This design was run with modified .lib files in place of the original ASAP7 PDK's. Gate delays, capacitances and power were changed (see the excerpt below), so these are not the results of the original ASAP7. The PDK's .lef, .gds and wire RC files are unchanged.

--- src/rtl/stopwatch_mode_ctrl.sv ---
// rtl/stopwatch_mode_ctrl.sv - stopwatch mode FSM, button conditioning, 1 Hz count enable and heartbeat
// Optional lap/display-hold feature enabled by defining LAP_HOLD_EN.
module stopwatch_mode_ctrl #(
   parameter int CLK_HZ          = 50000000,
   parameter int TICK_HZ         = 1,
   parameter int DEBOUNCE_CYCLES = 1000000
) (
   input  logic       clk,
   input  logic       rst,
   input  logic       btn_start,
   input  logic       btn_clear,
`ifdef LAP_HOLD_EN
   input  logic       btn_lap,
   output logic       disp_hold,
`endif
   output logic       tick_1hz,
   output logic       cnt_clr,
   output logic [1:0] state,
   output logic       led
);
   localparam int DIV = CLK_HZ / TICK_HZ;
   localparam int PW  = (DIV > 1) ? $clog2(DIV) : 1;
   localparam int DW  = (DEBOUNCE_CYCLES > 1) ? $clog2(DEBOUNCE_CYCLES) : 1;
   localparam logic [PW-1:0] PSC_LAST = PW'(DIV - 1);
   localparam logic [DW-1:0] DB_LAST  = DW'(DEBOUNCE_CYCLES - 1);
`ifdef LAP_HOLD_EN
   localparam int NB = 3;
`else
   localparam int NB = 2;
`endif

   typedef enum logic [1:0] {
      IDLE  = 2'b00,
      RUN   = 2'b01,
      PAUSE = 2'b10,
      CLEAR = 2'b11
   } mode_t;

   mode_t         cur;
   mode_t         nxt;
   logic [NB-1:0] raw;
   logic [NB-1:0] sync1;
   logic [NB-1:0] synced;
   logic [NB-1:0] stable;
   logic [NB-1:0] stable_d;
   logic [NB-1:0] press;
   logic [DW-1:0] db_cnt [NB];
   logic [PW-1:0] psc;
   logic          sp;
   logic          cp;

`ifdef LAP_HOLD_EN
   assign raw = {btn_lap, btn_clear, btn_start};
`else
   assign raw = {btn_clear, btn_start};
`endif

   // A level is accepted only after it has disagreed with the stable value for DEBOUNCE_CYCLES edges in a row.
   always_ff @(posedge clk or negedge rst) begin
      if (!rst) begin
         sync1    <= '0;
         synced   <= '0;
         stable   <= '0;
         stable_d <= '0;
         for (int i = 0; i < NB; i++) db_cnt[i] <= '0;
      end else begin
         sync1    <= raw;
         synced   <= sync1;
         stable_d <= stable;
         for (int i = 0; i < NB; i++) begin
            if (synced[i] == stable[i]) begin
               db_cnt[i] <= '0;
            end else if (db_cnt[i] == DB_LAST) begin
               stable[i] <= synced[i];
               db_cnt[i] <= '0;
            end else begin
               db_cnt[i] <= db_cnt[i] + DW'(1);
            end
         end
      end
   end

   assign press = stable & ~stable_d;
   assign sp    = press[0];
   assign cp    = press[1];

   always_comb begin
      nxt      = cur;
      tick_1hz = 1'b0;
      cnt_clr  = 1'b0;
      case (cur)
         IDLE:    if (cp) nxt = CLEAR; else if (sp) nxt = RUN;
         RUN: begin
            if (cp) nxt = CLEAR; else if (sp) nxt = PAUSE;
            tick_1hz = (psc == PSC_LAST);
         end
         PAUSE:   if (cp) nxt = CLEAR; else if (sp) nxt = RUN;
         default: begin
            nxt     = IDLE;
            cnt_clr = 1'b1;
         end
      endcase
   end

   // Resuming from PAUSE keeps the prescaler so a partial second is not lost.
   always_ff @(posedge clk or negedge rst) begin
      if (!rst) begin
         cur <= IDLE;
         psc <= '0;
         led <= 1'b0;
      end else begin
         cur <= nxt;
         led <= led ^ tick_1hz;
         if (cur == CLEAR || (cur == IDLE && nxt == RUN)) begin
            psc <= '0;
         end else if (cur == RUN) begin
            psc <= (psc == PSC_LAST) ? '0 : psc + PW'(1);
         end
      end
   end

   assign state = cur;

`ifdef LAP_HOLD_EN
   always_ff @(posedge clk or negedge rst) begin
      if (!rst) begin
         disp_hold <= 1'b0;
      end else if (cur == CLEAR) begin
         disp_hold <= 1'b0;
      end else if (press[2]) begin
         if (cur == RUN) disp_hold <= ~disp_hold;
         else if (cur == PAUSE) disp_hold <= 1'b0;
      end
   end
`endif
endmodule

--- config.mk ---
export PLATFORM = asap7
export DESIGN_NAME = stopwatch_mode_ctrl
export DESIGN_NICKNAME = d
export VERILOG_FILES = /design/src/rtl/stopwatch_mode_ctrl.sv
export SDC_FILE = /design/constraint.sdc
export NUM_CORES = 1
export LEC_CHECK = 0
export BUFFER_PORTS_ARGS = -buffer_cell BUFx2_ASAP7_75t_R
export CAP_MARGIN = 20
export CORE_ASPECT_RATIO = 2
export CORE_MARGIN = 0.75
export CORE_UTILIZATION = 60
export CORNER = TC
export DETAILED_ROUTE_END_ITERATION = 10
export GPL_TIMING_DRIVEN = 0
export PLACE_DENSITY = 0.87
export RECOVER_POWER = 25
export SETUP_SLACK_MARGIN = 10.0
export SLEW_MARGIN = 0
export SYNTH_ARGS = -nofsm -noshare
export SYNTH_HDL_FRONTEND = slang
export SYNTH_SLANG_ARGS = --single-unit
export TC_NLDM_LIB_FILES = /design/modified/asap7sc7p5t_AO_RVT_TT_nldm_211120.lib /design/modified/asap7sc7p5t_INVBUF_RVT_TT_nldm_220122.lib /design/modified/asap7sc7p5t_OA_RVT_TT_nldm_211120.lib /design/modified/asap7sc7p5t_SIMPLE_RVT_TT_nldm_211120.lib /design/modified/asap7sc7p5t_SEQ_RVT_TT_nldm_220123.lib
--- constraint.sdc ---
# times in ps, capacitances in fF
create_clock -name clk -period 600 [get_ports clk]
set_input_delay 90 -clock clk [delete_from_list [all_inputs] [get_ports clk]]
set_output_delay 90 -clock clk [all_outputs]
set_load 2 [all_outputs]
--- asap7_excerpts/config.mk ---
# Excerpt of asap7/config.mk
# The design's config.mk overrides what is set with ?=.
export DONT_USE_CELLS          = *x1p*_ASAP7* *xp*_ASAP7*
export DONT_USE_CELLS          += SDF* ICG*
export PLACE_DENSITY ?= 0.60
export MIN_ROUTING_LAYER       ?= M2
export MIN_CLK_ROUTING_LAYER   ?= M4
export MAX_ROUTING_LAYER       ?= M7
--- asap7_excerpts/tech.lef ---
# Excerpt of asap7/lef/asap7_tech_1x_201209.lef
LAYER M1
  TYPE ROUTING ;
  DIRECTION VERTICAL ;
  PITCH 0.036 ;
  WIDTH 0.018 ;
END M1
LAYER M2
  TYPE ROUTING ;
  DIRECTION HORIZONTAL ;
  WIDTH 0.018 ;
  PITCH 0.045 0.036 ;
END M2
LAYER M3
  TYPE ROUTING ;
  DIRECTION VERTICAL ;
  PITCH 0.036 ;
  WIDTH 0.018 ;
END M3
LAYER M4
  TYPE ROUTING ;
  DIRECTION HORIZONTAL ;
  PITCH 0.048 ;
  WIDTH 0.024 ;
END M4
LAYER M5
  TYPE ROUTING ;
  DIRECTION VERTICAL ;
  PITCH 0.048 ;
  WIDTH 0.024 ;
END M5
LAYER M6
  TYPE ROUTING ;
  DIRECTION HORIZONTAL ;
  PITCH 0.064 ;
  WIDTH 0.032 ;
END M6
LAYER M7
  TYPE ROUTING ;
  DIRECTION VERTICAL ;
  PITCH 0.064 ;
  WIDTH 0.032 ;
  TYPE ROUTING ;
  DIRECTION VERTICAL ;
END M7
# Excerpt of asap7/lef/asap7sc7p5t_28_R_1x_220121a.lef
SITE asap7sc7p5t
  CLASS CORE ;
  SIZE 0.054 BY 0.270 ;
END asap7sc7p5t
--- asap7_excerpts/setRC.tcl ---
# Excerpt of asap7/setRC.tcl
# Resistance in kohm and capacitance in fF, per um of wire. Final timing uses extracted values instead.
set_layer_rc -layer M2 -resistance 4.62311E-02 -capacitance 1.84542E-01
set_layer_rc -layer M3 -resistance 3.63251E-02 -capacitance 1.53955E-01
set_layer_rc -layer M4 -resistance 2.03083E-02 -capacitance 1.89434E-01
set_layer_rc -layer M5 -resistance 1.93005E-02 -capacitance 1.71593E-01
set_layer_rc -layer M6 -resistance 1.18619E-02 -capacitance 1.76146E-01
set_layer_rc -layer M7 -resistance 1.25311E-02 -capacitance 1.47030E-01
set_wire_rc -signal -resistance 3.23151E-02 -capacitance 1.73323E-01
set_wire_rc -clock -resistance 5.13971E-02 -capacitance 1.44549E-01
--- asap7_excerpts/modified/cells.lib ---
/* modified .lib: these are not the original PDK's values */
/* An excerpt, not the whole library; the values are the modified ones that the flow read. It holds,
   for a selection of cell families, the type with the most instances after synthesis of run 1. Some
   cells of the worst setup path after layout of run 1 are included. Some of that path's arcs have
   their delay table, with only the index points near the path's slews and loads. Of an arc's
   conditions, only those that set its delay on the path are kept. The other tables are samples, cut
   to their first index points. All files have the units and conditions of the first. Everything
   else is left out. */
/* /design/modified/asap7sc7p5t_AO_RVT_TT_nldm_211120.lib (modified) */
library (asap7sc7p5t_AO_RVT_TT_nldm_211120) {
  delay_model : table_lookup;
  capacitive_load_unit (1,ff);
  leakage_power_unit : "1pW";
  time_unit : "1ps";
  voltage_unit : "1V";
  input_threshold_pct_fall : 50;
  input_threshold_pct_rise : 50;
  nom_voltage : 0.7;
  output_threshold_pct_fall : 50;
  output_threshold_pct_rise : 50;
  slew_lower_threshold_pct_fall : 10;
  slew_lower_threshold_pct_rise : 10;
  slew_upper_threshold_pct_fall : 90;
  slew_upper_threshold_pct_rise : 90;
  lu_table_template (delay_template_7x7_x1) {
    variable_1 : input_net_transition;
    variable_2 : total_output_net_capacitance;
  }
  cell (AO21x1_ASAP7_75t_R) {
    area : 0.08748;
    leakage_power () {
      value : 225.679;
    }
    pin (Y) {
      direction : output;
      function : "(A1 * A2) + (B)";
      timing () {
        related_pin : "A1";
        timing_sense : positive_unate;
        timing_type : combinational;
        cell_rise (delay_template_7x7_x1) {
          index_1 ("5, 10, 20");
          index_2 ("0.72, 1.44");
          values ( \
            "20.1942, 24.1578", \
            "21.536, 25.4977", \
            "24.0008, 27.9667" \
          );
        }
      }
    }
    pin (A1) {
      direction : input;
      capacitance : 0.567145;
      rise_capacitance : 0.567145;
      fall_capacitance : 0.558429;
    }
    pin (A2) {
      direction : input;
      capacitance : 0.58142;
      rise_capacitance : 0.58142;
      fall_capacitance : 0.581002;
    }
    pin (B) {
      direction : input;
      capacitance : 0.582152;
      rise_capacitance : 0.5758;
      fall_capacitance : 0.582152;
    }
  }
}
/* /design/modified/asap7sc7p5t_INVBUF_RVT_TT_nldm_220122.lib (modified) */
library (asap7sc7p5t_INVBUF_RVT_TT_nldm_211120) {
  lu_table_template (delay_template_7x7_x1) {
    variable_1 : input_net_transition;
    variable_2 : total_output_net_capacitance;
  }
  cell (BUFx2_ASAP7_75t_R) {
    area : 0.0729;
    leakage_power () {
      value : 384.721;
    }
    pin (Y) {
      direction : output;
      function : "A";
      timing () {
        related_pin : "A";
        timing_sense : positive_unate;
        timing_type : combinational;
        cell_rise (delay_template_7x7_x1) {
          index_1 ("5, 10, 20");
          index_2 ("1.44, 2.88, 5.76");
          values ( \
            "18.1674, 21.7244, 28.134", \
            "20.0745, 23.5567, 30.0838", \
            "23.5402, 27.0459, 33.4272" \
          );
        }
      }
    }
    pin (A) {
      direction : input;
      capacitance : 0.630449;
      rise_capacitance : 0.630449;
      fall_capacitance : 0.630391;
    }
  }
  cell (INVx1_ASAP7_75t_R) {
    area : 0.04374;
    leakage_power () {
      value : 129.432;
    }
    pin (Y) {
      direction : output;
      function : "!A";
      timing () {
        related_pin : "A";
        timing_sense : negative_unate;
        timing_type : combinational;
        cell_rise (delay_template_7x7_x1) {
          index_1 ("5, 10, 20");
          index_2 ("0.72, 1.44, 2.88");
          values ( \
            "7.32158, 10.4317, 16.51", \
            "9.22132, 12.3129, 18.3517", \
            "12.2888, 16.1847, 22.4345" \
          );
        }
      }
    }
    pin (A) {
      direction : input;
      capacitance : 0.737714;
      rise_capacitance : 0.737714;
      fall_capacitance : 0.73738;
    }
  }
}
/* /design/modified/asap7sc7p5t_OA_RVT_TT_nldm_211120.lib (modified) */
library (asap7sc7p5t_OA_RVT_TT_nldm_211120) {
  lu_table_template (delay_template_7x7_x1) {
    variable_1 : input_net_transition;
    variable_2 : total_output_net_capacitance;
  }
  cell (OAI21x1_ASAP7_75t_R) {
    area : 0.11664;
    leakage_power () {
      value : 257.756;
    }
    pin (Y) {
      direction : output;
      function : "(!A1 * !A2) + (!B)";
      timing () {
        related_pin : "A1";
        timing_sense : negative_unate;
        timing_type : combinational;
        cell_rise (delay_template_7x7_x1) {
          index_1 ("5, 10");
          index_2 ("0.72, 1.44, 2.88");
          values ( \
            "8.67854, 11.0724, 15.8232", \
            "9.95282, 12.3707, 17.1515" \
          );
        }
      }
    }
    pin (A1) {
      direction : input;
      capacitance : 1.56848;
      rise_capacitance : 1.56848;
      fall_capacitance : 1.54684;
    }
    pin (A2) {
      direction : input;
      capacitance : 1.34302;
      rise_capacitance : 1.34302;
      fall_capacitance : 1.34292;
    }
    pin (B) {
      direction : input;
      capacitance : 1.76347;
      rise_capacitance : 1.76046;
      fall_capacitance : 1.76347;
    }
  }
}
/* /design/modified/asap7sc7p5t_SIMPLE_RVT_TT_nldm_211120.lib (modified) */
library (asap7sc7p5t_SIMPLE_RVT_TT_nldm_211120) {
  lu_table_template (delay_template_7x7_x1) {
    variable_1 : input_net_transition;
    variable_2 : total_output_net_capacitance;
  }
  power_lut_template (power_template_7x7_x1) {
    variable_1 : input_transition_time;
    variable_2 : total_output_net_capacitance;
  }
  cell (AND2x4_ASAP7_75t_R) {
    area : 0.1458;
    pin (Y) {
      direction : output;
      function : "(A * B)";
      timing () {
        related_pin : "B";
        timing_sense : positive_unate;
        timing_type : combinational;
        cell_rise (delay_template_7x7_x1) {
          index_1 ("5, 10, 20, 40");
          index_2 ("2.88, 5.76");
          values ( \
            "17.7418, 21.1548", \
            "19.17, 22.5711", \
            "22.2082, 25.6008", \
            "26.859, 30.3364" \
          );
        }
      }
    }
    pin (A) {
      direction : input;
      capacitance : 1.2683;
      rise_capacitance : 1.2683;
      fall_capacitance : 1.24017;
    }
    pin (B) {
      direction : input;
      capacitance : 1.22316;
      rise_capacitance : 1.22196;
      fall_capacitance : 1.22316;
    }
  }
  cell (AND3x1_ASAP7_75t_R) {
    area : 0.08748;
    leakage_power () {
      value : 234.771;
    }
    pin (Y) {
      direction : output;
      function : "(A * B * C)";
      internal_power () {
        related_pin : "C";
        rise_power (power_template_7x7_x1) {
          index_1 ("5, 10, 20");
          index_2 ("0.72, 1.44, 2.88");
          values ( \
            "0.0951883, 0.0993406, 0.103803", \
            "0.0920581, 0.0960201, 0.10051", \
            "0.0874434, 0.0910381, 0.0932683" \
          );
        }
      }
    }
    pin (A) {
      direction : input;
      capacitance : 0.731296;
      rise_capacitance : 0.730486;
      fall_capacitance : 0.731296;
    }
    pin (B) {
      direction : input;
      capacitance : 0.685739;
      rise_capacitance : 0.685739;
      fall_capacitance : 0.670965;
    }
    pin (C) {
      direction : input;
      capacitance : 0.68484;
      rise_capacitance : 0.68484;
      fall_capacitance : 0.668703;
    }
  }
  cell (NAND2x1_ASAP7_75t_R) {
    area : 0.08748;
    leakage_power () {
      value : 251.81;
    }
    pin (Y) {
      direction : output;
      function : "(!A) + (!B)";
      timing () {
        related_pin : "A";
        timing_sense : negative_unate;
        timing_type : combinational;
        cell_rise (delay_template_7x7_x1) {
          index_1 ("5, 10, 20");
          index_2 ("0.72, 1.44, 2.88");
          values ( \
            "11.2073, 14.4086, 20.6526", \
            "13.0599, 16.3663, 22.5895", \
            "17.0108, 20.2549, 26.5551" \
          );
        }
      }
      internal_power () {
        related_pin : "B";
        rise_power (power_template_7x7_x1) {
          index_1 ("5, 10");
          index_2 ("0.72, 1.44, 2.88");
          values ( \
            "0.158994, 0.165319, 0.170441", \
            "0.152739, 0.157694, 0.163426" \
          );
        }
      }
    }
    pin (A) {
      direction : input;
      capacitance : 1.15851;
      rise_capacitance : 1.15851;
      fall_capacitance : 1.11615;
    }
    pin (B) {
      direction : input;
      capacitance : 1.15869;
      rise_capacitance : 1.15695;
      fall_capacitance : 1.15869;
    }
  }
  cell (NOR2x1_ASAP7_75t_R) {
    area : 0.08748;
    leakage_power () {
      value : 109.144;
    }
    pin (Y) {
      direction : output;
      function : "(!A * !B)";
      timing () {
        related_pin : "A";
        timing_sense : negative_unate;
        timing_type : combinational;
        cell_rise (delay_template_7x7_x1) {
          index_1 ("5, 10");
          index_2 ("0.72, 1.44, 2.88");
          values ( \
            "9.11622, 11.872, 17.301", \
            "10.5931, 13.3707, 18.8279" \
          );
        }
      }
    }
    pin (A) {
      direction : input;
      capacitance : 1.04141;
      rise_capacitance : 1.00229;
      fall_capacitance : 1.04141;
    }
    pin (B) {
      direction : input;
      capacitance : 1.05787;
      rise_capacitance : 1.05787;
      fall_capacitance : 1.0553;
    }
  }
  cell (OR3x1_ASAP7_75t_R) {
    area : 0.08748;
    leakage_power () {
      value : 169.913;
    }
    pin (Y) {
      direction : output;
      function : "(A) + (B) + (C)";
    }
    pin (A) {
      direction : input;
      capacitance : 0.715726;
      rise_capacitance : 0.715726;
      fall_capacitance : 0.713189;
    }
    pin (B) {
      direction : input;
      capacitance : 0.669205;
      rise_capacitance : 0.655509;
      fall_capacitance : 0.669205;
    }
    pin (C) {
      direction : input;
      capacitance : 0.669551;
      rise_capacitance : 0.654577;
      fall_capacitance : 0.669551;
    }
  }
  cell (OR3x2_ASAP7_75t_R) {
    area : 0.10206;
    pin (Y) {
      direction : output;
      function : "(A) + (B) + (C)";
      timing () {
        related_pin : "A";
        timing_sense : positive_unate;
        timing_type : combinational;
        cell_fall (delay_template_7x7_x1) {
          index_1 ("20, 40, 80");
          index_2 ("1.44, 2.88, 5.76");
          values ( \
            "49.8114, 55.4873, 64.5658", \
            "58.1927, 63.8428, 72.904", \
            "71.9312, 77.7286, 87.0421" \
          );
        }
      }
      timing () {
        related_pin : "C";
        timing_sense : positive_unate;
        timing_type : combinational;
        cell_fall (delay_template_7x7_x1) {
          index_1 ("20, 40");
          index_2 ("2.88, 5.76");
          values ( \
            "58.0177, 67.0997", \
            "63.3344, 72.3949" \
          );
        }
      }
    }
    pin (A) {
      direction : input;
      capacitance : 0.715667;
      rise_capacitance : 0.715667;
      fall_capacitance : 0.714768;
    }
    pin (B) {
      direction : input;
      capacitance : 0.666846;
      rise_capacitance : 0.653087;
      fall_capacitance : 0.666846;
    }
    pin (C) {
      direction : input;
      capacitance : 0.702369;
      rise_capacitance : 0.688363;
      fall_capacitance : 0.702369;
    }
  }
  cell (OR4x1_ASAP7_75t_R) {
    area : 0.10206;
    pin (Y) {
      direction : output;
      function : "(A) + (B) + (C) + (D)";
      timing () {
        related_pin : "D";
        timing_sense : positive_unate;
        timing_type : combinational;
        cell_fall (delay_template_7x7_x1) {
          index_1 ("20, 40");
          index_2 ("0.72, 1.44, 2.88");
          values ( \
            "54.1821, 59.7705, 68.8087", \
            "58.8568, 64.4289, 73.4213" \
          );
        }
      }
    }
    pin (A) {
      direction : input;
      capacitance : 0.721372;
      rise_capacitance : 0.721372;
      fall_capacitance : 0.716923;
    }
    pin (B) {
      direction : input;
      capacitance : 0.667745;
      rise_capacitance : 0.6547;
      fall_capacitance : 0.667745;
    }
    pin (C) {
      direction : input;
      capacitance : 0.66281;
      rise_capacitance : 0.649805;
      fall_capacitance : 0.66281;
    }
    pin (D) {
      direction : input;
      capacitance : 0.686351;
      rise_capacitance : 0.671298;
      fall_capacitance : 0.686351;
    }
  }
  cell (OR5x2_ASAP7_75t_R) {
    area : 0.13122;
    pin (Y) {
      direction : output;
      function : "(A) + (B) + (C) + (D) + (E)";
      timing () {
        related_pin : "E";
        timing_sense : positive_unate;
        timing_type : combinational;
        cell_fall (delay_template_7x7_x1) {
          index_1 ("40, 80");
          index_2 ("5.76, 11.52, 23.04");
          values ( \
            "103.097, 120.843, 150.623", \
            "110.439, 128.222, 158.035" \
          );
        }
      }
    }
    pin (A) {
      direction : input;
      capacitance : 0.625697;
      rise_capacitance : 0.625697;
      fall_capacitance : 0.623103;
    }
    pin (B) {
      direction : input;
      capacitance : 0.568068;
      rise_capacitance : 0.554048;
      fall_capacitance : 0.568068;
    }
    pin (C) {
      direction : input;
      capacitance : 0.565837;
      rise_capacitance : 0.55157;
      fall_capacitance : 0.565837;
    }
    pin (D) {
      direction : input;
      capacitance : 0.567674;
      rise_capacitance : 0.552436;
      fall_capacitance : 0.567674;
    }
    pin (E) {
      direction : input;
      capacitance : 0.612494;
      rise_capacitance : 0.596171;
      fall_capacitance : 0.612494;
    }
  }
  cell (TIEHIx1_ASAP7_75t_R) {
    area : 0.04374;
    leakage_power () {
      value : 1.78874;
    }
    pin (H) {
      direction : output;
      function : "1";
    }
  }
  cell (XOR2x2_ASAP7_75t_R) {
    area : 0.16038;
    leakage_power () {
      value : 595.845;
    }
    pin (Y) {
      direction : output;
      function : "(A * !B) + (!A * B)";
      timing () {
        related_pin : "B";
        timing_sense : negative_unate;
        timing_type : combinational;
        when : "A";
        cell_rise (delay_template_7x7_x1) {
          index_1 ("10, 20, 40");
          index_2 ("1.44, 2.88, 5.76");
          values ( \
            "30.5047, 33.8783, 39.6543", \
            "33.5881, 36.9613, 42.7544", \
            "38.818, 42.2497, 48.0392" \
          );
        }
      }
    }
    pin (A) {
      direction : input;
      capacitance : 0.976087;
      rise_capacitance : 0.889496;
      fall_capacitance : 0.976087;
    }
    pin (B) {
      direction : input;
      capacitance : 1.03035;
      rise_capacitance : 1.03035;
      fall_capacitance : 1.0222;
    }
  }
}
/* /design/modified/asap7sc7p5t_SEQ_RVT_TT_nldm_220123.lib (modified) */
library (asap7sc7p5t_SEQ_RVT_TT_nldm_220123) {
  lu_table_template (delay_template_7x7) {
    variable_1 : input_net_transition;
    variable_2 : total_output_net_capacitance;
  }
  power_lut_template (passive_power_template_7x1) {
    variable_1 : input_transition_time;
  }
  cell (DFFASRHQNx1_ASAP7_75t_R) {
    area : 0.37908;
    leakage_power () {
      value : 753.129;
    }
    pin (QN) {
      direction : output;
      function : "IQN";
      timing () {
        related_pin : "CLK";
        timing_sense : non_unate;
        timing_type : rising_edge;
        cell_fall (delay_template_7x7) {
          index_1 ("20, 40");
          index_2 ("2.88, 5.76");
          values ( \
            "67.9678, 80.5934", \
            "73.2955, 85.9248" \
          );
        }
      }
    }
    pin (CLK) {
      direction : input;
      capacitance : 0.486044;
      rise_capacitance : 0.486044;
      fall_capacitance : 0.484151;
      internal_power () {
        when : "(!D * !RESETN * !SETN * !QN)";
        rise_power (passive_power_template_7x1) {
          index_1 ("5, 10");
          values ( \
            "0.355129, 0.351264" \
          );
        }
      }
    }
    pin (D) {
      direction : input;
      capacitance : 0.589763;
      rise_capacitance : 0.589763;
      fall_capacitance : 0.586693;
    }
    pin (RESETN) {
      direction : input;
      capacitance : 0.776779;
      rise_capacitance : 0.776779;
      fall_capacitance : 0.77419;
    }
    pin (SETN) {
      direction : input;
      capacitance : 1.13342;
      rise_capacitance : 1.1311;
      fall_capacitance : 1.13342;
    }
    ff (IQN,IQNN) {
      clear : "!SETN";
      clocked_on : "CLK";
      next_state : "!D";
      preset : "!RESETN";
    }
  }
}
Results with the modified .lib:
# [Cells and area after synthesis of run 1, for the excerpt's cell types]
[synth_cells_by_type] lib_cell="DFFASRHQNx1" count=77 area_um2=29.189
[synth_cells_by_type] lib_cell="AND3x1" count=45 area_um2=3.937
[synth_cells_by_type] lib_cell="NAND2x1" count=38 area_um2=3.324
[synth_cells_by_type] lib_cell="OR3x1" count=33 area_um2=2.887
[synth_cells_by_type] lib_cell="INVx1" count=23 area_um2=1.006
[synth_cells_by_type] lib_cell="OAI21x1" count=19 area_um2=2.216
[synth_cells_by_type] lib_cell="OR4x1" count=15 area_um2=1.531
[synth_cells_by_type] lib_cell="XOR2x2" count=13 area_um2=2.085
[synth_cells_by_type] lib_cell="BUFx2" count=8 area_um2=0.583
[synth_cells_by_type] lib_cell="AO21x1" count=5 area_um2=0.437
[synth_cells_by_type] lib_cell="NOR2x1" count=3 area_um2=0.262
[synth_cells_by_type] lib_cell="OR3x2" count=2 area_um2=0.204
[synth_cells_by_type] lib_cell="AND2x4" count=1 area_um2=0.146
[synth_cells_by_type] lib_cell="OR5x2" count=1 area_um2=0.131
[synth_cells_by_type] lib_cell="TIEHIx1" count=1 area_um2=0.044
[synth_cells_by_type] lib_cell="types not in the excerpt (12)" count=69 area_um2=7.100
[synth_cells_by_type] lib_cell="all cells" count=353 area_um2=55.083

# [Worst setup path after layout of run 1, arc by arc]
# Loads are pin plus wire capacitance. Wire resistance can move a delay away from a plain table lookup.
[layout_path_start] path_type="reg-to-reg" launch_clk_at_ps=69.7
[layout_path_arcs] lib_cell="DFFASRHQNx1" arc="CLK -> QN" edges="rise -> fall" wire_delay_in_ps=0.0 input_transition_ps=26.4 fanout=5 load_fF=4.77 arc_delay_ps=77.8 out_arrival_ps=147.5
[layout_path_arcs] lib_cell="OR5x2" arc="E -> Y" edges="fall -> fall" wire_delay_in_ps=0.3 input_transition_ps=50.0 fanout=7 load_fF=6.12 arc_delay_ps=105.6 out_arrival_ps=253.3
[layout_path_arcs] lib_cell="OR3x2" arc="A -> Y" edges="fall -> fall" wire_delay_in_ps=1.2 input_transition_ps=52.5 fanout=5 load_fF=4.47 arc_delay_ps=73.0 out_arrival_ps=327.5
[layout_path_arcs] lib_cell="OR3x2" arc="C -> Y" edges="fall -> fall" wire_delay_in_ps=0.3 input_transition_ps=36.4 fanout=5 load_fF=5.01 arc_delay_ps=68.7 out_arrival_ps=396.5
[layout_path_arcs] lib_cell="OR4x1" arc="D -> Y" edges="fall -> fall" wire_delay_in_ps=0.8 input_transition_ps=38.9 fanout=1 load_fF=1.22 arc_delay_ps=62.4 out_arrival_ps=459.7
[layout_path_arcs] lib_cell="XOR2x2" arc="B -> Y" edges="fall -> rise" wire_delay_in_ps=0.1 input_transition_ps=24.7 fanout=1 load_fF=1.45 arc_delay_ps=34.8 out_arrival_ps=494.7
[layout_path_arcs] lib_cell="AND2x4" arc="B -> Y" edges="rise -> rise" wire_delay_in_ps=0.2 input_transition_ps=11.3 fanout=1 load_fF=0.92 arc_delay_ps=17.2 out_arrival_ps=512.1
[layout_path_end] arrival_time_ps=512.2 required_ps=653.0 path_slack_ps=140.9

Results with the modified .lib:
==> qor.yml, run 1 <==
outcome: "completed"
grt_max_degree: 41
skew_ps: 5.44
yosys-top-cells-count: "DFFASRHQNx1 (77), AND3x1 (45), NAND2x1 (38), OR3x1 (33), INVx1 (23)"
worstSetupEndpointType: "flop"
cts.repair.resized: 0
post-route-period-util: 0.765
grt_use_total: 0.0974
portBuffers: 8
path_max_fanout: 7
first_iter_violations: 82
wl_per_cell_um: 1.66
slew_viol_final: 0
hpwl_um: 680
p_sw_uw: 64.7
wl_m2_um: 287
die_h_um: 15.1
yosysSeqAreaShare: 0.530
gp_congestion: 0.563
root_buffer: "BUFx4"
viasPerCell: 6.42
dieWidth_um: 8.28
syn_area_um2: 55.1
worst_pin_slew_ps: 217
syn_area_per_cell_um2: 0.156
combPwrFrac: 0.057
dr.pass1.iters: 4
cts_tree: "done"
peakVddDrop_v: 0.00115
nets: 453
hold_viol_final: 0
wl_um: 914
yosys-top-cells-area: "DFFASRHQNx1 (53%), AND3x1 (7.1%), NAND2x1 (6.0%)"
start_kind: "flop"
tns_ps: 0
synth_cell_type_count: 27
synth_most_common_cell: "DFFASRHQNx1"
ctsHoldBuffers: 0
place_ws_ps: 150
setup_viol: 0
cts_inserted_buffers: 9
clock-sinks: 77
internal_power_uw: 162
hp-class: "in2reg"
p_leak_nw: 104
path_class: "reg2reg"
pin_count: 9
core_area_um2: 89.3
fill_cells: 464
clock_latency_ps: 70
min_period_ps: 459
maxCapViolCount: 0
syn_inst: 353
yosys_warnings: 1
slew_headroom: 0.322
p_sw_frac: 0.285
grt_pass1_wl_um: 1560
num_vias: 3542
async_flop_share: 1.00
grt_overflow: 0
cp.arrival_ps: 512
rows: 49
p_per_area_mw_per_mm2: 3530
wl_m4_um: 52
layout-drive-gt1-share: 0.216
cp.required_ps: 653
grt_pass1_vias: 3399
ys_ff_latch: 77
path_clk_slew_ps: 26
start_util: 0.617
wl_m3_um: 560
fmax_mhz: 2180
final_cell_area_um2: 64.2
clockPowerShare: 0.430
grt_setup_unrepaired: "false"
cts_setup_buffers: 0
timing.final.ws_setup_ps: 141
diodes: 0
hold_ws_ps: 20.6
cts.htree.levels: 3
drc: 0
place_area_um2: 62.3
die_area_um2: 125
synth_top_area_frac: 0.530
seqPwrFrac: 0.513
yosysTopAreaCell: "DFFASRHQNx1"
power_uw: 227
synth_ff_type: "DFFASRHQNx1"
area_growth_pct: 16.5
clockBufferDepth: 2
postRouteAntennaNets: 0
==> state kept, by name, summed over array words and instances (netlist names) <==
| signal | flops |
|---|---|
| sync1 | 2 |
| stable | 2 |
| db_cnt | 40 |
| psc | 26 |
| led | 1 |
| synced | 2 |
| stable_d | 2 |
| state | 2 |
==> area by class of cell <==
cell class,instances,area [µm²],share of cell area
Clock inverter,2,0.146,0.00227
Inverter,23,1.01,0.0157
Buffer,9,0.671,0.0105
Timing Repair Buffer,9,1.02,0.0159
Tap cell,98,2.86,0.0445
Multi-Input combinational cell,243,24.2,0.377
Clock buffer,14,1.72,0.0268
Sequential cell,77,29.2,0.455
Tie cell,77,3.37,0.0525
==> critical path, stage by stage (launching register included) <==
cell,delay [ps]
DFFASRHQNx1,78
OR5x2,106
OR3x2,73
OR3x2,69
OR4x1,62
XOR2x2,35
AND2x4,17
==> cell families (layout without fill, tap and decap cells) <==
| group | count (synthesis) | after routing | share of synthesized area |
|---|---|---|---|
| XOR/XNOR | 17 | 17 | 0.0495 |
| AND/OR/NAND/NOR | 186 | 186 | 0.308 |
| flip-flops | 77 | 77 | 0.530 |
| other | 1 | 77 | 0.000794 |
| buffers and inverters | 32 | 57 | 0.0304 |
| AO/OA/AOI/OAI | 40 | 40 | 0.0810 |
==> placed cells by master (no fill, tap or decap), drive strengths merged, types with 13 or more instances in the layout <==
cell type,instances
AND2,16
AND3,45
BUF,32
DFFASRHQN,77
INV,25
NAND2,38
OAI21,19
OR2,17
OR3,35
OR4,15
TIEHI,77
XOR2,13
==> power by group through the flow <==
stage	sequential, mW	combinational (mW)	clock [mW]
2_1_floorplan	0.120	0.00813	0
4_1_cts	0.116	0.0128	0.0978
6_report	0.116	0.0130	0.0974
5_1_grt	0.116	0.0140	0.102
3_3_place_gp	0.120	0.0117	0
3_5_place_dp	0.120	0.0127	0
==> routing by layer <==
| metal | GRT usage | share of wire | up-vias |
|---|---|---|---|
| M3 | 0.230 | 0.61 | 153 |
| M2 | 0.189 | 0.31 | 2029 |
| M4 | 0.0246 | 0.057 | 15 |
| M1 | - | - | 1345 |
| M6 | 0 | 0 | 0 |
| M5 | 0.0253 | 0.014 | 0 |
| M7 | 0 | 0 | - |
==> path summary, 6_finish.rpt <==
kind / start / end / slack (ps) / cells past startpoint
setup / recovery: db_cnt[20]$_DFF_PN0_ / db_cnt[39]$_DFF_PN0_ / 141 / 6
hold / removal: btn_start / sync1[0]$_DFF_PN0_ / 21 / 1
setup reg to reg: db_cnt[20]$_DFF_PN0_ / db_cnt[39]$_DFF_PN0_ / 141 / 6
hold reg to reg: sync1[0]$_DFF_PN0_ / synced[0]$_DFF_PN0_ / 46 / 1
max in group asynchronous: rst / db_cnt[8]$_DFF_PN0_ / 416 / 2
min in group asynchronous: rst / db_cnt[22]$_DFF_PN0_ / 57 / 1
==> stage by stage <==
stage	std cells	utilization
after floorplan	429	-
after global placement	535	0.693
after detailed placement	536	0.698
after CTS	552	0.719
after global routing	552	0.718
final	552	0.718
Power figures use the tool's default switching activity.
==> run 2: changes to the inputs <==
--- a/config.mk
+++ b/config.mk
@@ -9,11 +9,11 @@
 export CAP_MARGIN = 20
 export CORE_ASPECT_RATIO = 2
 export CORE_MARGIN = 0.75
-export CORE_UTILIZATION = 60
+export CORE_UTILIZATION = 56
 export CORNER = TC
 export DETAILED_ROUTE_END_ITERATION = 10
 export GPL_TIMING_DRIVEN = 0
-export PLACE_DENSITY = 0.87
+export PLACE_DENSITY = 0.86
 export RECOVER_POWER = 25
 export SETUP_SLACK_MARGIN = 10.0
 export SLEW_MARGIN = 0
==> constraint.sdc (replaced) <==
# times in ps, capacitances in fF
create_clock -name clk -period 410 [get_ports clk]
set_input_delay 61.5 -clock clk [delete_from_list [all_inputs] [get_ports clk]]
set_output_delay 61.5 -clock clk [all_outputs]
set_load 2 [all_outputs]
Results with the modified .lib:
==> run 2 against run 1 <==
  * Global-route usage down 0.43 points
  * Register-to-register slack got worse by 130 ps
  * Critical path type is now reg2out
  * Sequential power increased by 46%
  * Largest power group unchanged
  * Clock power up 39%
  * First-iteration DRC count down 71%
==> qor.yml, run 2 (synthesis gave the netlist of run 1 again) <==
cp.required_ps: 349
max_stage_delay_ps: 70
fill_cells: 488
wl_per_cell_um: 1.58
critPathSlowestCell: "OR4x1"
hold_ws_ps: 10.7
combPwrFrac: 0.069
min-delay-start: "btn_start"
r2r_cells: 6
portBuffers: 8
grt_pass1_vias: 3562
final_cell_area_um2: 67.6
crit_buf_inv: 2
path_max_fanout: 3
die_h_um: 15.5
cp.arrival_ps: 335
diodes: 0
path_class: "reg2out"
setup_viol: 0
path_clk_slew_ps: 26
area_growth_pct: 22.7
gp_congestion: 0.553
reg2reg_slack_ps: 13
fin_util: 0.705
worstSetupEndpointType: "output pin"
clockPowerShare: 0.414
wl_m2_um: 297
grt_pass1_wl_um: 1580
wl_m3_um: 558
reg.largest.list: "db_cnt x40, psc x26"
power_uw: 327
seqPwrFrac: 0.517
start_util: 0.574
post-route-period-util: 0.968
mostFrequentLayoutCells: "DFFASRHQNx1 (77), TIEHIx1 (77), AND3x1 (45)"
clockBufferDepth: 2
dr.pass1.iters: 4
peakVddDrop_v: 0.00147
regMostFlops: "db_cnt"
drc: 0
core_area_um2: 95.9
timing.critical_path.mode_cell: "OR4x1"
min_period_ps: 397
first_iter_violations: 24
crit_family: "simple AND/OR/NAND/NOR gates"
maxCapViolCount: 0
min_delay_worst_endpoint: "sync1[0]$_DFF_PN0_"
wl_um: 941
die_area_um2: 132
fmax_mhz: 2520
dieWidth_um: 8.51
p_leak_nw: 125
largest_reg_flops: 40
cts.htree.levels: 3
outcome: "completed"
viasPerCell: 6.38
grt_use_total: 0.0931
place_area_um2: 62.5
cts_tree: "done"
nets: 492
reg2reg_to: "db_cnt[19]$_DFF_PN0_"
rows: 51
p_sw_uw: 95.6
grt_overflow: 0
slew_headroom: 0.406
worst_pin_slew_ps: 190
hpwl_um: 639
slew_viol_final: 0
grt_setup_unrepaired: "true"
start_kind: "flop"
p_per_area_mw_per_mm2: 4840
worstPathCellList: "OR4x1 -> OR4x1 -> INVx1 -> AND4x1 -> BUFx3"
clock_latency_ps: 69
wl_m4_um: 65
hold_viol_final: 0
hp-class: "in2reg"
skew_ps: 5.31
clock-sinks: 77
num_vias: 3787
root_buffer: "BUFx4"
cts_inserted_buffers: 9
grt_max_degree: 43
r2r-start: "db_cnt[8]$_DFF_PN0_"
pin_count: 9
postRouteAntennaNets: 0
p_sw_frac: 0.292
holdPathStages: 2
layout-drive-gt1-share: 0.285
internal_power_uw: 231
==> run 2: through the flow <==
| step | std cells | setup slack, ps | TNS [ps] |
|---|---|---|---|
| floorplan | 429 | -11.9 | -24.1 |
| global placement | 539 | -27.0 | -80.3 |
| detailed placement | 540 | -30.4 | -96.5 |
| CTS | 577 | 5.30 | 0 |
| global route | 594 | 3.51 | 0 |
| finish | 594 | 13.0 | 0 |
==> run 2: final cells by class <==
cell class                 count  area, µm²  share of cell area
buffer                         9      0.714              0.0106
clock buffer                  12       1.47              0.0218
clock inverter                 3      0.219             0.00324
inverter                      23       1.01              0.0149
multi-input combinational    243       24.2               0.358
sequential                    77       29.2               0.432
tap                          102       2.97              0.0440
tie                           77       3.37              0.0498
timing repair buffer          48       4.42              0.0654
==> run 2: power by group through the flow <==
stage | clock [mW] | combinational (mW) | sequential [mW]
after floorplan | 0 | 0.0119 | 0.175
after global routing | 0.143 | 0.0241 | 0.169
after detailed placement | 0 | 0.0185 | 0.176
after CTS | 0.137 | 0.0204 | 0.169
after global placement | 0 | 0.0171 | 0.176
final | 0.135 | 0.0226 | 0.169
==> run 2: routing by layer <==
metal | vias up | global-route usage | share of wire
M2 | 2151 | 0.188 | 0.32
M7 | - | 0 | 0
M5 | 0 | 0.0311 | 0.021
M4 | 17 | 0.0151 | 0.069
M1 | 1422 | - | -
M6 | 0 | 0 | 0
M3 | 197 | 0.215 | 0.59
==> run 2: how the worst max path moves through the flow <==
stage                         start              endpoint  slack (ps)  cells after the start
4_1_cts        db_cnt[23]$_DFF_PN0_  db_cnt[39]$_DFF_PN0_           5                      6
6_report         psc[6]$_DFFE_PN0P_              tick_1hz          13                      5
2_1_floorplan  db_cnt[21]$_DFF_PN0_  db_cnt[39]$_DFF_PN0_         -12                      6
5_1_grt          psc[6]$_DFFE_PN0P_              tick_1hz           4                      5
3_5_place_dp   db_cnt[21]$_DFF_PN0_  db_cnt[39]$_DFF_PN0_         -30                      6
3_3_place_gp   db_cnt[21]$_DFF_PN0_  db_cnt[39]$_DFF_PN0_         -27                      6
==> run 2: what timing repair did <==
action	CTS	global route
endpoints found under the hold margin	2	0
pin swaps	9	9
gates cloned	0	0
endpoints found under the setup margin	16	9
resized for setup	3	1
hold buffers	2	0
setup buffers	20	17
==> run 3: changes to the inputs <==
--- a/config.mk
+++ b/config.mk
@@ -5,15 +5,16 @@
 export SDC_FILE = /design/constraint.sdc
 export NUM_CORES = 1
 export LEC_CHECK = 0
+export ABC_AREA = 1
 export BUFFER_PORTS_ARGS = -buffer_cell BUFx2_ASAP7_75t_R
 export CAP_MARGIN = 20
 export CORE_ASPECT_RATIO = 2
 export CORE_MARGIN = 0.75
-export CORE_UTILIZATION = 56
+export CORE_UTILIZATION = 57
 export CORNER = TC
 export DETAILED_ROUTE_END_ITERATION = 10
 export GPL_TIMING_DRIVEN = 0
-export PLACE_DENSITY = 0.86
+export PLACE_DENSITY_LB_ADDON = 0.15
 export RECOVER_POWER = 25
 export SETUP_SLACK_MARGIN = 10.0
 export SLEW_MARGIN = 0
==> constraint.sdc (replaced) <==
# times in ps, capacitances in fF
create_clock -name clk -period 330 [get_ports clk]
set_input_delay 49.5 -clock clk [delete_from_list [all_inputs] [get_ports clk]]
set_output_delay 49.5 -clock clk [all_outputs]
set_load 2 [all_outputs]
Results with the modified .lib:
==> run 3 against run 2 <==
  * Critical path depth shrank 1
  * Die area grew 18%
  * Sequential power grew 24%
  * Via count grew 16%
  * Global-route usage is essentially flat
  * Setup slack lost 2.1 ps
  * First-iteration DRC count grew 8.3%
  * Utilization shrank 2.8 points
  * Routed wire length grew 19%
  * Largest cell class is now multi-input gates
  * Highest routed layer unchanged
==> qor.yml, run 3 <==
outcome: "completed"
start_kind: "flop"
drc: 0
dieWidth_um: 9.23
maxCapViolCount: 0
worstPathCellList: "AND2x2 -> AND4x1 -> AND4x1 -> BUFx3"
fill_cells: 656
die_area_um2: 156
num_vias: 4394
wl_m2_um: 417
first_iter_violations: 26
dp.cells: 702
yosys_warnings: 1
p_leak_nw: 139
peakVddDrop_v: 0.00245
min_period_ps: 319
synth_ff_type: "DFFASRHQNx1"
grt_pass1_wl_um: 1880
skew_ps: 6.33
grt_use_total: 0.0933
slew_viol_final: 0
worstSetupEndpointType: "output pin"
grt_pass1_vias: 4151
gp_congestion: 0.566
rows: 57
regMostFlops: "db_cnt"
core_area_um2: 118
yosysTopAreaCell: "DFFASRHQNx1"
grt_max_degree: 42
async_flop_share: 1.00
clock_latency_ps: 73
path_class: "reg2out"
cts_inserted_buffers: 9
diodes: 0
path_max_fanout: 5
worst_pin_slew_ps: 189
synth_top_area_frac: 0.429
post-route-period-util: 0.967
die_h_um: 17.0
root_buffer: "BUFx4"
postRouteAntennaNets: 0
place_ws_ps: 22.1
reg.largest.list: "db_cnt x40, psc x26"
p_per_area_mw_per_mm2: 5060
hp-class: "in2reg"
ys_ff_latch: 77
timing.critical_path.mode_cell: "AND4x1"
synth_cell_type_count: 30
area_growth_pct: 17.4
wl_per_cell_um: 1.50
path_clk_slew_ps: 30
cts_tree: "done"
hpwl_um: 819
nets: 629
syn_area_um2: 68.0
syn_area_per_cell_um2: 0.135
setup_viol: 0
pin_count: 9
yosys-top-cells-count: "NOR2x1 (98), DFFASRHQNx1 (77), INVx1 (70), NAND2x1 (54), AND3x1 (39)"
fmax_mhz: 3130
slew_headroom: 0.410
fin_cells: 744
wl_um: 1120
yosysSeqAreaShare: 0.429
viasPerCell: 5.91
yosys-top-cells-area: "DFFASRHQNx1 (43%), NOR2x1 (13%), NAND2x1 (6.9%)"
place_area_um2: 75.7
critPathSlowestCell: "DFFASRHQNx1"
grt_setup_unrepaired: "true"
syn_inst: 503
clock-sinks: 77
dr.pass1.iters: 2
synth_most_common_cell: "NOR2x1"
layout-drive-gt1-share: 0.235
clockBufferDepth: 2
cts.htree.levels: 3
mostFrequentLayoutCells: "NOR2x1 (96), DFFASRHQNx1 (77), TIEHIx1 (77)"
wl_m4_um: 86
hold_viol_final: 0
tns_ps: 0
cp.required_ps: 281
start_util: 0.576
final_cell_area_um2: 79.9
grt_overflow: 0
portBuffers: 8
cp.arrival_ps: 270
wl_m3_um: 597
max_stage_delay_ps: 80
layout_commonest_cell: "NOR2x1"
largest_reg_flops: 40
timing.final.ws_setup_ps: 10.9
run 3: cell count changes after synthesis, moves of 9 or more:
cell	change
OR2x2	-16
OA21x2	+11
NOR2x1	+95
INVx1	+47
OR4x1	-15
NOR3x1	+9
OR3x1	-31
AND2x2	+17
XOR2x2	+10
NAND2x1	+16
run 3: layout make-up:
class                   instances  area (µm²)  area share
multi-input cells             342        34.9       0.437
well taps                     114        3.32      0.0416
repair buffers                 35        3.30      0.0412
flip-flops and latches         77        29.2       0.365
tie cells                      77        3.37      0.0422
inverters                      73        3.32      0.0416
clock buffers                  10        1.12      0.0141
clock inverters                 6       0.496     0.00621
plain buffers                  10       0.860      0.0108
run 3: worst max-delay path, delay by kind of cell, from the launching register on:
family,cells,cell delay (ps)
buffers and inverters,1,22
DFF,1,80
and+or+nand+nor,3,94
run 3: through the flow:
| stage | power [mW] | util | hold WS, ps |
|---|---|---|---|
| floorplan | 0.232 | - | 29.6 |
| global placement | 0.239 | 0.638 | 48.9 |
| detailed placement | 0.241 | 0.642 | 48.8 |
| CTS | 0.407 | 0.671 | 11.9 |
| global route | 0.418 | 0.677 | 9.67 |
| finish | 0.404 | 0.677 | 14.1 |
run 3: logic make-up (layout without fill, tap and decap cells):
logic type | after synthesis | after routing | synth area share
buf+inv | 83 | 134 | 0.0607
compound gates | 54 | 54 | 0.0855
other cells | 1 | 77 | 0.000643
simple gates | 264 | 264 | 0.368
xor+xnor | 24 | 24 | 0.0566
flops | 77 | 77 | 0.429
run 3: report_power, final:
group | internal [mW] | switching [mW]
Combinational | 0.00608 | 0.0189
Clock | 0.0593 | 0.110
Sequential | 0.207 | 0.00211
Total | 0.273 | 0.131
run 3: worst paths after layout:
kind / startpoint / to / slack (ps) / depth (start not counted)
min reg2reg: sync1[1]$_DFF_PN0_ / synced[1]$_DFF_PN0_ / 43 / 1
max reg2reg: stable[0]$_DFFE_PN0P_ / psc[14]$_DFFE_PN0P_ / 31 / 8
min in group asynchronous: rst / db_cnt[9]$_DFF_PN0_ / 25 / 2
min: btn_start / sync1[0]$_DFF_PN0_ / 14 / 3
max: psc[10]$_DFFE_PN0P_ / tick_1hz / 11 / 4
max in group asynchronous: rst / psc[6]$_DFFE_PN0P_ / 181 / 3
run 3: what timing repair did:
| item | 4_1_cts | 5_1_grt |
|---|---|---|
| endpoints found under the setup margin | 1 | 2 |
| pin swaps | 3 | 6 |
| hold buffers | 5 | 0 |
| setup buffers | 13 | 8 |
| resized for setup | 9 | 0 |
| hold endpoints to repair | 30 | 0 |
run 3: metal layers:
metal	GRT usage	vias up	part of all wire
M7	0	-	0
M6	0	0	0
M5	0.0228	0	0.014
M4	0.0214	19	0.077
M3	0.198	179	0.53
M2	0.213	2454	0.37
M1	-	1742	-
